File: config.mk
export PLATFORM = ihp-sg13g2
export DESIGN_NAME = ultrasonic_scheduler
export DESIGN_NICKNAME = d
export VERILOG_FILES = /design/src/rtl/ultrasonic_scheduler.sv
export SDC_FILE = /design/constraint.sdc
export NUM_CORES = 1
export LEC_CHECK = 0
export BUFFER_PORTS_ARGS = -buffer_cell sg13g2_buf_2
export CAP_MARGIN = 20
export CORE_UTILIZATION = 28
export DETAILED_ROUTE_END_ITERATION = 7
export PLACE_DENSITY = 0.42
export SLEW_MARGIN = 20
export SYNTH_ARGS = -nofsm -noshare
export SYNTH_HDL_FRONTEND = slang
export SYNTH_SLANG_ARGS = --single-unit
File: constraint.sdc
create_clock -name clk -period 3.3 [get_ports clk]
set_input_delay 0.165 -clock clk [delete_from_list [all_inputs] [get_ports clk]]
set_output_delay 0.165 -clock clk [all_outputs]
set_load 0.02 [all_outputs]
File: src/rtl/ultrasonic_scheduler.sv
// Ultrasonic ranging scheduler: round-robins up to four sensors, fires a
// trigger pulse on the selected one, times its echo-high width and reports
// the result, then idles for a cooldown gap before the next measurement.
`timescale 1ns/1ps
module ultrasonic_scheduler #(
  parameter int TRIGGER_CYCLES  = 60,
  parameter int MAX_ECHO_CYCLES = 139800,
  parameter int COOLDOWN_CYCLES = 1500000
) (
  input  logic        clk,
  input  logic        rst_n,
  input  logic        enable,
  input  logic [3:0]  sensor_mask,
  input  logic [3:0]  echo,
  output logic [3:0]  trig,
  output logic [23:0] result,
  output logic [1:0]  result_id,
  output logic        result_timeout,
  output logic        result_valid,
  output logic        busy,
  output logic [2:0]  dbg_state_o
);

  typedef enum logic [2:0] {
    S_IDLE      = 3'd0,
    S_SELECT    = 3'd1,
    S_TRIGGER   = 3'd2,
    S_WAIT_ECHO = 3'd3,
    S_MEASURE   = 3'd4,
    S_COOLDOWN  = 3'd5
  } state_e;

  localparam logic [23:0] TRIG_LAST = 24'(TRIGGER_CYCLES - 1);
  localparam logic [23:0] ECHO_MAX  = 24'(MAX_ECHO_CYCLES);
  localparam logic [23:0] ECHO_LAST = 24'(MAX_ECHO_CYCLES - 1);
  localparam logic [23:0] COOL_LAST = 24'(COOLDOWN_CYCLES - 1);

  state_e      state_q, state_d;
  logic [23:0] cnt_q, cnt_d;
  logic [23:0] cnt_inc;
  logic [1:0]  sel_q, sel_d;
  logic [3:0]  echo_s1_q, echo_s2_q;
  logic        echo_sel;
  logic [23:0] result_q, result_d;
  logic [1:0]  id_q, id_d;
  logic        to_q, to_d;
  logic        valid_q, valid_d;

  // First set mask bit strictly after ptr, wrapping 3->0; ptr itself is
  // checked last so a single-sensor mask keeps picking the same sensor.
  function automatic logic [1:0] next_pick(input logic [1:0] ptr, input logic [3:0] mask);
    logic [1:0] idx;
    logic [1:0] pick;
    logic       found;
    pick  = ptr;
    found = 1'b0;
    for (int k = 1; k <= 4; k++) begin
      idx = ptr + 2'(k);
      if (!found && mask[idx]) begin
        pick  = idx;
        found = 1'b1;
      end
    end
    return pick;
  endfunction

  assign echo_sel = echo_s2_q[sel_q];
  // Saturating increment so no counter can ever wrap.
  assign cnt_inc  = (cnt_q == 24'hFF_FFFF) ? cnt_q : cnt_q + 24'd1;

  // Two-flop synchronizer on every raw echo line.
  always_ff @(posedge clk or negedge rst_n) begin
    if (!rst_n) begin
      echo_s1_q <= '0;
      echo_s2_q <= '0;
    end else begin
      echo_s1_q <= echo;
      echo_s2_q <= echo_s1_q;
    end
  end

  // State, counter, round-robin pointer and report registers.
  always_ff @(posedge clk or negedge rst_n) begin
    if (!rst_n) begin
      state_q  <= S_IDLE;
      cnt_q    <= '0;
      sel_q    <= 2'd3;
      result_q <= '0;
      id_q     <= '0;
      to_q     <= 1'b0;
      valid_q  <= 1'b0;
    end else begin
      state_q  <= state_d;
      cnt_q    <= cnt_d;
      sel_q    <= sel_d;
      result_q <= result_d;
      id_q     <= id_d;
      to_q     <= to_d;
      valid_q  <= valid_d;
    end
  end

  // Next-state logic; every report loads the result registers and enters
  // COOLDOWN on the same edge, so result_valid coincides with COOLDOWN entry.
  always_comb begin
    state_d  = state_q;
    cnt_d    = cnt_q;
    sel_d    = sel_q;
    result_d = result_q;
    id_d     = id_q;
    to_d     = to_q;
    valid_d  = 1'b0;
    case (state_q)
      S_IDLE: begin
        if (enable && (sensor_mask != 4'd0)) begin
          state_d = S_SELECT;
          cnt_d   = '0;
        end
      end
      S_SELECT: begin
        if (sensor_mask == 4'd0) begin
          state_d = S_IDLE;
        end else begin
          sel_d   = next_pick(sel_q, sensor_mask);
          state_d = S_TRIGGER;
          cnt_d   = '0;
        end
      end
      S_TRIGGER: begin
        if (cnt_q >= TRIG_LAST) begin
          state_d = S_WAIT_ECHO;
          cnt_d   = '0;
        end else begin
          cnt_d = cnt_inc;
        end
      end
      S_WAIT_ECHO: begin
        if (echo_sel) begin
          // The cycle that shows the rise is the first echo-high cycle.
          state_d = S_MEASURE;
          cnt_d   = 24'd1;
        end else if (cnt_q >= ECHO_LAST) begin
          state_d  = S_COOLDOWN;
          cnt_d    = '0;
          result_d = '0;
          id_d     = sel_q;
          to_d     = 1'b1;
          valid_d  = 1'b1;
        end else begin
          cnt_d = cnt_inc;
        end
      end
      S_MEASURE: begin
        if (!echo_sel) begin
          state_d  = S_COOLDOWN;
          cnt_d    = '0;
          result_d = cnt_q;
          id_d     = sel_q;
          to_d     = 1'b0;
          valid_d  = 1'b1;
        end else if (cnt_q >= ECHO_LAST) begin
          state_d  = S_COOLDOWN;
          cnt_d    = '0;
          result_d = ECHO_MAX;
          id_d     = sel_q;
          to_d     = 1'b1;
          valid_d  = 1'b1;
        end else begin
          cnt_d = cnt_inc;
        end
      end
      S_COOLDOWN: begin
        if (cnt_q >= COOL_LAST) begin
          state_d = enable ? S_SELECT : S_IDLE;
          cnt_d   = '0;
        end else begin
          cnt_d = cnt_inc;
        end
      end
      default: begin
        state_d = S_IDLE;
        cnt_d   = '0;
      end
    endcase
  end

  // Trigger is decoded from registered state, so an async reset clears it
  // immediately without waiting for a clock edge.
  always_comb begin
    trig = 4'd0;
    if (state_q == S_TRIGGER) trig[sel_q] = 1'b1;
  end

  assign busy           = (state_q != S_IDLE);
  assign result         = result_q;
  assign result_id      = id_q;
  assign result_timeout = to_q;
  assign result_valid   = valid_q;
  assign dbg_state_o    = state_q;

endmodule

# After elaboration in Yosys (flattened, before gate mapping)
# Cells that the tools add are included.
# Widths: inputs -> output; s select.
# totals
register_bits	65
in_bits	11
out_inout_bits	36
wordCells	115
# op_classes
n_addsub	4
n_lt_le_gt_ge	8
n_eq_ne	13
mux	60
bitwise_logic	2
n_reduce_logical	19
# ops
op	n
$mux 24	12
$pmux 24 s6	1
$pmux 24 s2	1
$add 24x1->24 const B	1
$eq 24x24->1 const B	1
$ge 24x18->1 const B	1
$ge 24x21->1 const B	1
$ge 24x6->1 const B	1
$mux 1	22
$mux 3	6
$pmux 3 s6	1
$mux 2	7
$lt 2x3->1 const B	4
$ne 2x2->1 const B	6
$bmux 1 s2	5
$reduce_and 4->1	2
$eq 3x2->1 const B	2
$eq 3x3->1 const B	2
$reduce_bool 3->1	2
$logic_and 1x1->1	5
$add 2x2->2 const B	2
$logic_not 4->1	1
$mux 4	1
$pmux 1 s2	2
other kinds (13)	17

# Depth between registers and ports, before layout
# Gate-level depths: netlist of the first run.
# logic_depth
ltp_word	20
ltp_mapped	11
ltp_nobuf	7

# Least setup slack after synthesis of the first run
# Ideal clock, no wire load.
# synth_timing
path_kind	register to register
from	register sel_q[1]
to	register cnt_q[4]
setup_time_ns	0.127
arrival_time_ns	1.277
required_time_ns	3.173
path_slack_ns	1.895
path_stages_with_launch	10
n_path_buf	2
synth_period_minus_slack_ns	1.405
cell_sequence	dfrbpq_1 -> mux4_1 -> buf_4 -> nor4_2 -> a21o_1 -> nand3_1 -> nand3b_1 -> buf_2 -> nand4_1 -> o21ai_1
# synth_between
elab_chain_cells	4
word_cells_on_any_way	5
cone_classes	5 x mux
# synth_lines
item	line_no	text
from (decl)	41	logic [1:0] sel_q, sel_d;
from (signal assigned)	95	sel_q <= sel_d;
$bmux 1 s2 (*)	67	assign echo_sel = echo_s2_q[sel_q];
$mux 1 (not written as such) (*)	67	
$mux 24 (on tied branches)	154, 138	
$pmux 24 s6 (*)	113	case (state_q)
to (signal assigned)	94	cnt_q <= cnt_d;
to (decl)	39	logic [23:0] cnt_q, cnt_d;
# Mark *: on every way between the ends. The rest lies on a longest branch, timed or not. The select of a mux whose other input is x is not followed.
# A chain may end at the register's enable or synchronous reset.

# Worst setup path after layout of the first run
# layout_timing
from	register cnt_q[10]
to	register id_q[1] (netlist: result_id[1])
# layout_between
elab_chain_cells	4
word_cells_on_any_way	5
cone_classes	1 x order compare; 4 x mux
# layout_lines
item	line_no	text
$ge 24x18->1 (*)	142, 161	
$mux 2 (*)	n/a	
$mux 2 (on tied branches)	n/a	
$pmux 2 s2 (*)	n/a	
to (signal assigned)	97	id_q <= id_d;
to (decl)	45	logic [1:0] id_q, id_d;
# Marks and branches as above.

==> flow_metrics.py, run 1 <==
metrics = {
    "run_status": {
        "status": "finished, violations left",
        "violations": "fanout limit",
    },
    "clock_tree": {
        "cts.sinks": 59,
        "postCtsSetupRepairBufs": 0,
        "numCtsBuffers": 17,
        "h-tree-depth": 4,
        "clock_path_buffers": 2,
        "clockRootBuffer": "buf_8",
        "cts_resized": 0,
        "tritoncts": "built",
        "clk_latency_ns": 0.29,
        "path_clk_slew_ns": 0.03,
    },
    "synthesis": {
        "ys_seq_area_share_pct": 51.6,
        "avgSynthCellArea_um2": 16.4,
        "yosys_most_used_dff": "dfrbpq_1",
        "postSynthRegisterBits": 59,
        "synth-warning-count": 1,
        "syn_inst": 341,
        "syn_area_um2": 5610,
        "synth_cell_type_count": 34,
    },
    "place": {
        "place_inst": 391,
        "gp_congestion": 0.453,
        "dp_hpwl_mm": 9.19,
        "port_buffers": 43,
    },
    "layout": {
        "drive_gt1_share_pct": 15.8,
        "antenna_cells": 0,
        "final_cells": 417,
        "syn_to_final_growth_pct": 22.2,
        "fin_nets": 425,
    },
    "critical_path": {
        "critPathCaptureType": "flip-flop",
        "critPathTopFamily": "simple AND/OR/NAND/NOR gates",
        "worstPathRequired_ns": 3.47,
        "critPathBufInv": 1,
        "startpoint_type": "flip-flop",
        "cp.arrival_ns": 1.93,
        "crit_chain": "nor4_2 > nand2_1 > o21ai_1 > and2_1 > or2_1 > nor2b_1 > buf_1 > mux2_1",
        "timing.setup.critical_path_class": "flip-flop to flip-flop",
        "slowest_stage": "nor2b_1",
        "max_stage_delay_ns": 0.27,
        "cp_max_fo": 8,
    },
    "power": {
        "irDropWorstVdd_mv": 5.09,
        "p_clk_share_pct": 36.7,
        "finalPower_w": 0.00275,
        "switchingPower_w": 0.000696,
        "p_seq_share_pct": 42.4,
        "p_int_w": 0.00205,
        "switching_share_pct": 25.3,
        "p_leak_nw": 842,
        "p_per_area_nw_per_um2": 401,
        "p_comb_share_pct": 20.8,
    },
    "sta": {
        "setup_viol_count_final": 0,
        "fanout_violations": 1,
        "fin_tns_setup_ns": 0,
        "hold_viol": 0,
        "finalClockSkew_ns": 0.00722,
        "worst_slew_pin_slew_ns": 0.379,
        "slew-limit-headroom_pct": 84.9,
        "max_freq_mhz": 569,
        "rsz0062_at_grt": "no",
        "final_max_slew_viol_count": 0,
        "fin_crit_sh_pct": 53.2,
        "layout_min_cycle_time_ns": 1.76,
    },
    "global_route": {
        "grt_max_degree": 17,
        "grt_pass1_vias": 2756,
        "grt_pass1_wl_mm": 18.8,
        "grt.total_usage_pct": 5.43,
        "antenna_found_initial": 0,
        "grt_overflow": 0,
    },
    "die": {
        "die_h_um": 177,
        "num_tap_cells": 0,
        "core_um2": 19700,
        "dieWidth_um": 177,
        "rows": 37,
        "start_util_pct": 28.4,
        "pin_count": 47,
        "die-area_um2": 31200,
    },
    "detailed_routing": {
        "drt-initial-drc-count": 201,
        "ant_nets": 0,
        "wl_per_cell_um": 28.6,
        "wirelength_mm": 11.9,
        "vias": 2594,
        "vias_per_cell": 6.22,
        "drt_pass1_iterations": 4,
        "drc": 0,
    },
    "hold_path": {
        "hp-class": "input pin to asynchronous set/reset pin",
    },
    "job": {
        "drv_cap": 0,
    },
}
==> metrics by stage <==
stage               instance area [um2]  worst slack, ns  hold slack [ns]  util, %
floorplan                          5620             1.90            0.184        -
global placement                   6010             1.49            0.186     30.5
detailed placement                 6010             1.50            0.187     30.5
CTS                                6850             1.49           0.0971     34.7
global route                       6850             1.34           0.0990     34.7
finish                             6850             1.54            0.112     34.7
==> cell families after synthesis <==
family          count (synthesis)  synth area share, %
xor+xnor                        9                 2.33
other cells                     1                0.129
flops                          59                 51.6
mux                             4                 1.65
buf+inv                        39                 4.98
simple gates                  154                 24.7
compound gates                 75                 14.6
==> registers in the layout, indices dropped and copies added, names as in the netlist, 2 cells and up <==
register / cells
sel_q: 2
cnt_q: 21
result_id: 2
dbg_state_o: 3
result: 21
echo_s2_q: 4
echo_s1_q: 4
==> routing by layer <==
metal | vias to the layer above | GRT usage, % | wire length, um
Metal1 | 1371 | - | -
Metal2 | 1187 | 13.3 | 6290
Metal3 | 36 | 8.91 | 5520
Metal4 | 0 | 0 | 112
Metal5 | - | 0 | 0
==> worst reg2reg max path, stage by stage (launching register included) <==
cell      delay [ns]
dfrbpq_1        0.25
nor4_2          0.23
nand2_1         0.09
o21ai_1         0.12
and2_1          0.16
or2_1           0.12
nor2b_1         0.27
buf_1           0.21
mux2_1          0.19
==> repair_timing <==
| item | in CTS | in global routing |
|---|---|---|
| hold buffers | 4 | 0 |
| endpoints found under the hold margin | 4 | 0 |
| setup endpoints to repair | 0 | 0 |
==> Yosys cell counts (5+ instances only) <==
cell      number  area (um2)
nor2_1        27         196
a221oi_1       8         116
xnor2_1        6        87.1
nand3_1       12         109
nand2_1       28         203
dfrbpq_1      59        2890
nand4_1        5        54.4
a21oi_1       13         118
nand2b_1       8        72.6
inv_1         22         120
nor3_1        24         218
nor2b_1       10        90.7
a22oi_1        5        54.2
o21ai_1       25         227
a21o_1        24         305
buf_1         11        79.8
and2_1        20         181
==> final timing paths <==
check,depth (start not counted),from,slack (ns),endpoint
worst max-delay path,8,cnt_q[10],1.54,result_id[1]
worst min-delay path,1,rst_n,0.11,result_valid
worst max register to register,8,cnt_q[10],1.54,result_id[1]
worst min register to register,0,echo_s1_q[3],0.19,echo_s2_q[3]
max in group asynchronous,4,rst_n,2.35,cnt_q[1]
min in group clk,4,sensor_mask[3],0.17,sel_q[0]
==> layout make-up <==
cell class	count	area (um2)
clock buffer	17	749
timing repair buffer	69	615
inverter	22	120
sequential	59	2890
multi-input combinational	242	2430
clock inverter	5	27.2
tie	3	21.8
fill	1302	12900
==> power groups by stage <==
stage	clock network [W]	logic, W	registers, W
after floorplan	0	0.000371	0.00119
after global placement	0	0.000583	0.00118
after detailed placement	0	0.000577	0.00118
after CTS	0.00103	0.000583	0.00117
after global routing	0.00106	0.000641	0.00118
final	0.00101	0.000573	0.00117
==> placed cells by master (no fill, tap or decap), drive strengths merged, types with 4 or more instances in the layout <==
cell	Yosys	final
buf	17	82
dfrbpq	59	59
nand2	28	28
nor2	28	28
inv	22	27
o21ai	25	25
nor3	24	24
a21o	24	24
and2	20	20
a21oi	13	13
nand3	12	12
nor2b	10	10
nand2b	8	8
a221oi	8	8
xnor2	6	6
nand4	5	5
a22oi	5	5
and3	5	5
dlygate4sd3	0	4
nor4	4	4
(Power assumes the default switching activity.)
==> run 2, diff against run 1 <==
--- a/config.mk
+++ b/config.mk
@@ -9,7 +9,7 @@
 export CAP_MARGIN = 20
 export CORE_UTILIZATION = 28
 export DETAILED_ROUTE_END_ITERATION = 7
-export PLACE_DENSITY = 0.42
+export PLACE_DENSITY = 0.44
 export SLEW_MARGIN = 20
 export SYNTH_ARGS = -nofsm -noshare
 export SYNTH_HDL_FRONTEND = slang
==> constraint.sdc (replaced) <==
create_clock -name clk -period 1.55 [get_ports clk]
set_input_delay 0.0775 -clock clk [delete_from_list [all_inputs] [get_ports clk]]
set_output_delay 0.0775 -clock clk [all_outputs]
set_load 0.02 [all_outputs]
==> flow_metrics.py, run 2 (synthesis gave the netlist of run 1 again) <==
metrics = {
    "run_status": {
        "status": "finished, violations left",
        "violations": "fanout limit",
    },
    "die": {
        "die-area_um2": 31200,
        "pin_count": 47,
        "rows": 37,
        "dieWidth_um": 177,
        "core_um2": 19700,
        "num_tap_cells": 0,
        "die_h_um": 177,
        "start_util_pct": 28.4,
    },
    "critical_path": {
        "worstReg2RegEnd": "cnt_q[8]",
        "cp_max_fo": 7,
        "worstPathRequired_ns": 1.72,
        "startpoint_type": "flip-flop",
        "worstRegToRegCells": 8,
        "critPathCaptureType": "flip-flop",
        "reg2reg_from": "cnt_q[15]",
        "timing.setup.critical_path_class": "flip-flop to flip-flop",
        "cp.arrival_ns": 1.59,
        "reg2reg_slack_ns": 0.13,
    },
    "sta": {
        "setup_viol_count_final": 0,
        "final_max_slew_viol_count": 0,
        "layout_min_cycle_time_ns": 1.42,
        "fanout_violations": 1,
        "fin_tns_setup_ns": 0,
        "finalClockSkew_ns": 0.00768,
        "worst_slew_pin_slew_ns": 0.305,
        "max_freq_mhz": 704,
        "slew-limit-headroom_pct": 87.8,
        "hold_viol": 0,
        "rsz0062_at_grt": "yes",
        "fin_crit_sh_pct": 91.7,
    },
    "clock_tree": {
        "cts.sinks": 59,
        "clock_path_buffers": 2,
        "tritoncts": "built",
        "clockRootBuffer": "buf_8",
        "path_clk_slew_ns": 0.03,
        "numCtsBuffers": 17,
        "clk_latency_ns": 0.29,
        "h-tree-depth": 4,
    },
    "layout": {
        "drive_gt1_share_pct": 17.7,
        "mostFrequentLayoutCells": "dfrbpq_1, buf_1, buf_2",
        "antenna_cells": 0,
        "syn_to_final_growth_pct": 29.8,
        "fin_area_um2": 7280,
        "post-route-util_pct": 36.9,
        "n_fill_cell": 1269,
        "final_cells": 463,
        "fin_nets": 471,
    },
    "place": {
        "port_buffers": 43,
        "gp_congestion": 0.456,
        "place_inst": 431,
        "placed_cell_area_um2": 6330,
        "dp_hpwl_mm": 9.58,
    },
    "hold_path": {
        "min_from": "sensor_mask[3]",
        "hp-class": "input pin to flip-flop",
        "hold_path_end": "sel_q[0]",
        "hold-path-cell-count": 4,
    },
    "detailed_routing": {
        "vias": 2720,
        "vias_per_cell": 5.87,
        "drt_pass1_iterations": 4,
        "drt-initial-drc-count": 130,
        "wl_per_cell_um": 26.1,
        "drc": 0,
        "ant_nets": 0,
        "wirelength_mm": 12.1,
    },
    "global_route": {
        "grt_max_degree": 17,
        "antenna_found_initial": 0,
        "grt_pass1_wl_mm": 19.0,
        "grt_pass1_vias": 2955,
        "grt.total_usage_pct": 5.49,
        "grt_overflow": 0,
    },
    "power": {
        "finalPower_w": 0.00601,
        "p_leak_nw": 822,
        "irDropWorstVdd_mv": 23.6,
        "p_per_area_nw_per_um2": 825,
    },
    "job": {
        "drv_cap": 0,
    },
}
[run 2: cell count changes in the layout (fill, tap and decap cells not counted), moves of 2 or more]
cell      previous run  this run
dfrbpq_2             0         2
dfrbpq_1            59        57
buf_8                1         3
buf_1               22        57
buf_4                0         2
buf_2               43        49
[run 2: critical path, stage by stage, from the launching register on]
cell and delay, ns:
dfrbpq_1 0.22, nand3_1 0.14, or4_1 0.19, a221oi_1 0.11, o21ai_1 0.12, buf_2 0.13
nor2b_1 0.20, o21ai_1 0.10, a21o_1 0.12
[run 2: metal layers]
layer	up-vias	track usage (%)	share of wire (%)	wire length, um
Metal5	-	0	0	0
Metal4	0	0.116	1.1	138
Metal3	21	9.21	46	5610
Metal2	1235	13.0	52	6320
Metal1	1464	-	-	-
[run 2: layout make-up]
cell class / count / area (um2) / share of cell area [%]
clock buffer: 17 / 749 / 10.3
tie: 3 / 21.8 / 0.299
inverter: 22 / 120 / 1.65
timing repair buffer: 115 / 1020 / 14.0
clock inverter: 5 / 27.2 / 0.374
multi-input combinational: 242 / 2450 / 33.7
sequential: 59 / 2890 / 39.8
[run 2: how the worst max path moves through the flow]
stage | from | to | depth (start not counted)
3_5_place_dp | cnt_q[10] | result_id[0] | 8
6_report | cnt_q[15] | cnt_q[8] | 8
3_3_place_gp | cnt_q[10] | result_id[1] | 8
2_1_floorplan | sel_q[1] | cnt_q[4] | 9
5_1_grt | sel_q[1] | cnt_q[8] | 7
4_1_cts | sel_q[1] | cnt_q[5] | 7
[run 2: through the flow]
stage	setup WS, ns	hold slack (ns)
after floorplan	0.145	0.110
final	0.129	0.102
after global routing	-0.00487	0.123
after CTS	0.0838	0.0819
after detailed placement	0.0799	0.169
after global placement	0.0992	0.169
[run 2: repair_timing]
action	CTS	global route
endpoints found under the setup margin	0	31
resized for setup	0	9
setup buffers	0	5
hold buffers	5	0
endpoints found under the hold margin	6	0
[run 2: power by group]
| group | internal (W) | switching [W] |
|---|---|---|
| Clock | 0.00155 | 0.000581 |
| Combinational | 0.000599 | 0.000830 |
| Sequential | 0.00236 | 0.0000929 |
==> run 3, diff against run 2 <==
--- a/config.mk
+++ b/config.mk
@@ -7,9 +7,9 @@
 export LEC_CHECK = 0
 export BUFFER_PORTS_ARGS = -buffer_cell sg13g2_buf_2
 export CAP_MARGIN = 20
-export CORE_UTILIZATION = 28
+export CORE_UTILIZATION = 40
 export DETAILED_ROUTE_END_ITERATION = 7
-export PLACE_DENSITY = 0.44
+export PLACE_DENSITY = 0.6
 export SLEW_MARGIN = 20
 export SYNTH_ARGS = -nofsm -noshare
 export SYNTH_HDL_FRONTEND = slang
==> flow_metrics.py, run 3 (synthesis gave the netlist of run 1 again) <==
metrics = {
    "layout": {
        "n_fill_cell": 799,
        "antenna_cells": 0,
        "final_common_cell": "dfrbpq_1",
        "fin_area_um2": 6740,
        "drive_gt1_share_pct": 17.1,
        "mostFrequentLayoutCells": "dfrbpq_1, buf_2, buf_1",
        "syn_to_final_growth_pct": 20.2,
        "final_cells": 445,
        "seqCellArea_um2": 2890,
        "fin_nets": 453,
        "multi_input_area_um2": 2440,
    },
    "critical_path": {
        "critPathBufInv": 1,
        "cp_max_fo": 7,
        "cp.arrival_ns": 1.66,
        "max_stage_delay_ns": 0.24,
        "slowest_stage": "dfrbpq_1",
        "critPathCaptureType": "flip-flop",
        "crit_chain": "and3_2 > nand2b_1 > a221oi_1 > o21ai_1 > nand2b_1 > buf_1 > a21o_1 > a21o_1",
        "critPathTopFamily": "compound AO/OA/AOI/OAI gates",
        "startpoint_type": "flip-flop",
        "timing.setup.critical_path_class": "flip-flop to flip-flop",
        "worstPathRequired_ns": 1.76,
    },
    "detailed_routing": {
        "vias": 2673,
        "wl_metal3_mm": 5.16,
        "wl_per_cell_um": 24.2,
        "drt_pass1_iterations": 4,
        "ant_nets": 0,
        "drt-initial-drc-count": 169,
        "wirelength_mm": 10.8,
        "route.metal4.wl_um": 137,
        "vias_per_cell": 6.01,
        "wl_metal2_mm": 5.49,
        "drc": 0,
    },
    "die": {
        "start_util_pct": 41.9,
        "die-area_um2": 23500,
        "core_um2": 13400,
        "dieWidth_um": 153,
        "die_h_um": 153,
        "pin_count": 47,
        "rows": 30,
        "num_tap_cells": 0,
    },
    "global_route": {
        "grt_overflow": 0,
        "grt_max_degree": 17,
        "grt_pass1_vias": 2790,
        "grt_pass1_wl_mm": 17.7,
        "antenna_found_initial": 0,
        "grt.total_usage_pct": 6.61,
    },
    "clock_tree": {
        "clock_path_buffers": 2,
        "clockRootBuffer": "buf_4",
        "h-tree-depth": 4,
        "tritoncts": "built",
        "path_clk_slew_ns": 0.03,
        "cts.sinks": 59,
        "clk_latency_ns": 0.33,
        "numCtsBuffers": 17,
    },
    "sta": {
        "slew-limit-headroom_pct": 88.1,
        "worst_slew_pin_slew_ns": 0.299,
        "finalClockSkew_ns": 0.00486,
        "layout_min_cycle_time_ns": 1.45,
        "fin_crit_sh_pct": 93.3,
        "hold_viol": 0,
        "setup_viol_count_final": 0,
        "max_freq_mhz": 692,
        "final_max_slew_viol_count": 0,
        "rsz0062_at_grt": "yes",
        "fanout_violations": 1,
    },
    "place": {
        "port_buffers": 43,
        "gp_congestion": 0.469,
        "dp_hpwl_mm": 8.32,
        "placed_cell_area_um2": 6200,
        "place_inst": 416,
    },
    "job": {
        "drv_cap": 0,
    },
    "power": {
        "p_leak_nw": 447,
        "irDropWorstVdd_mv": 7.56,
        "p_per_area_nw_per_um2": 742,
        "finalPower_w": 0.00500,
    },
    "hold_path": {
        "hp-class": "input pin to flip-flop",
    },
    "run_status": {
        "status": "finished, violations left",
        "violations": "fanout limit",
    },
}
==> run 3: worst paths after layout <==
kind | cells past startpoint | slack (ns) | from | endpoint
min in group asynchronous | 2 | 0.34 | rst_n | cnt_q[0]
max reg2reg | 8 | 0.10 | cnt_q[0] | cnt_q[9]
max in group asynchronous | 4 | 0.73 | rst_n | cnt_q[15]
max | 8 | 0.10 | cnt_q[0] | cnt_q[9]
min | 4 | 0.05 | sensor_mask[3] | sel_q[0]
min reg2reg | 0 | 0.19 | echo_s1_q[3] | echo_s2_q[3]
==> run 3: area by class of cell <==
type                    count  share of cell area [%]
tie cells                   3                   0.323
clock buffers              17                    5.82
repair buffers             97                    12.5
inverters                  22                    1.78
flip-flops and latches     59                    42.9
clock inverters             5                   0.404
multi-input cells         242                    36.2
==> run 3: layer usage <==
metal	up-vias	global-route usage, %	share of wire (%)
Metal1	1431	-	-
Metal2	1213	15.8	51
Metal3	29	11.2	48
Metal4	0	0	1.3
Metal5	-	0	0
==> run 3: timing repair <==
item                                    4_1_cts  5_1_grt
gates resized for setup                       0        5
hold buffers                                  5        0
endpoints found under the setup margin        0       23
hold endpoints to repair                      8        0
setup buffers                                 0        3
==> run 3: tightest hold or removal path, stage by stage <==
cell and delay [ns]:
buf_2 0.08, a221oi_1 0.08, a22oi_1 0.08, inv_1 0.03
==> run 3: power by group <==
part | internal [W] | total, W | switching, W
logic | 0.000527 | 0.00129 | 0.000764
clock network | 0.000785 | 0.00123 | 0.000445
registers | 0.00235 | 0.00248 | 0.000123
==> run 3: metrics by stage <==
stage / utilization (%) / setup TNS, ns / worst slack, ns / hold WS (ns)
6_report: 50.3 / 0 / 0.104 / 0.0543
5_1_grt: 50.3 / -0.00276 / -0.00276 / 0.0339
4_1_cts: 50.0 / 0 / 0.0123 / 0.0334
3_5_place_dp: 46.3 / 0 / 0.0325 / 0.169
3_3_place_gp: 46.3 / 0 / 0.0750 / 0.168
2_1_floorplan: - / 0 / 0.145 / 0.110
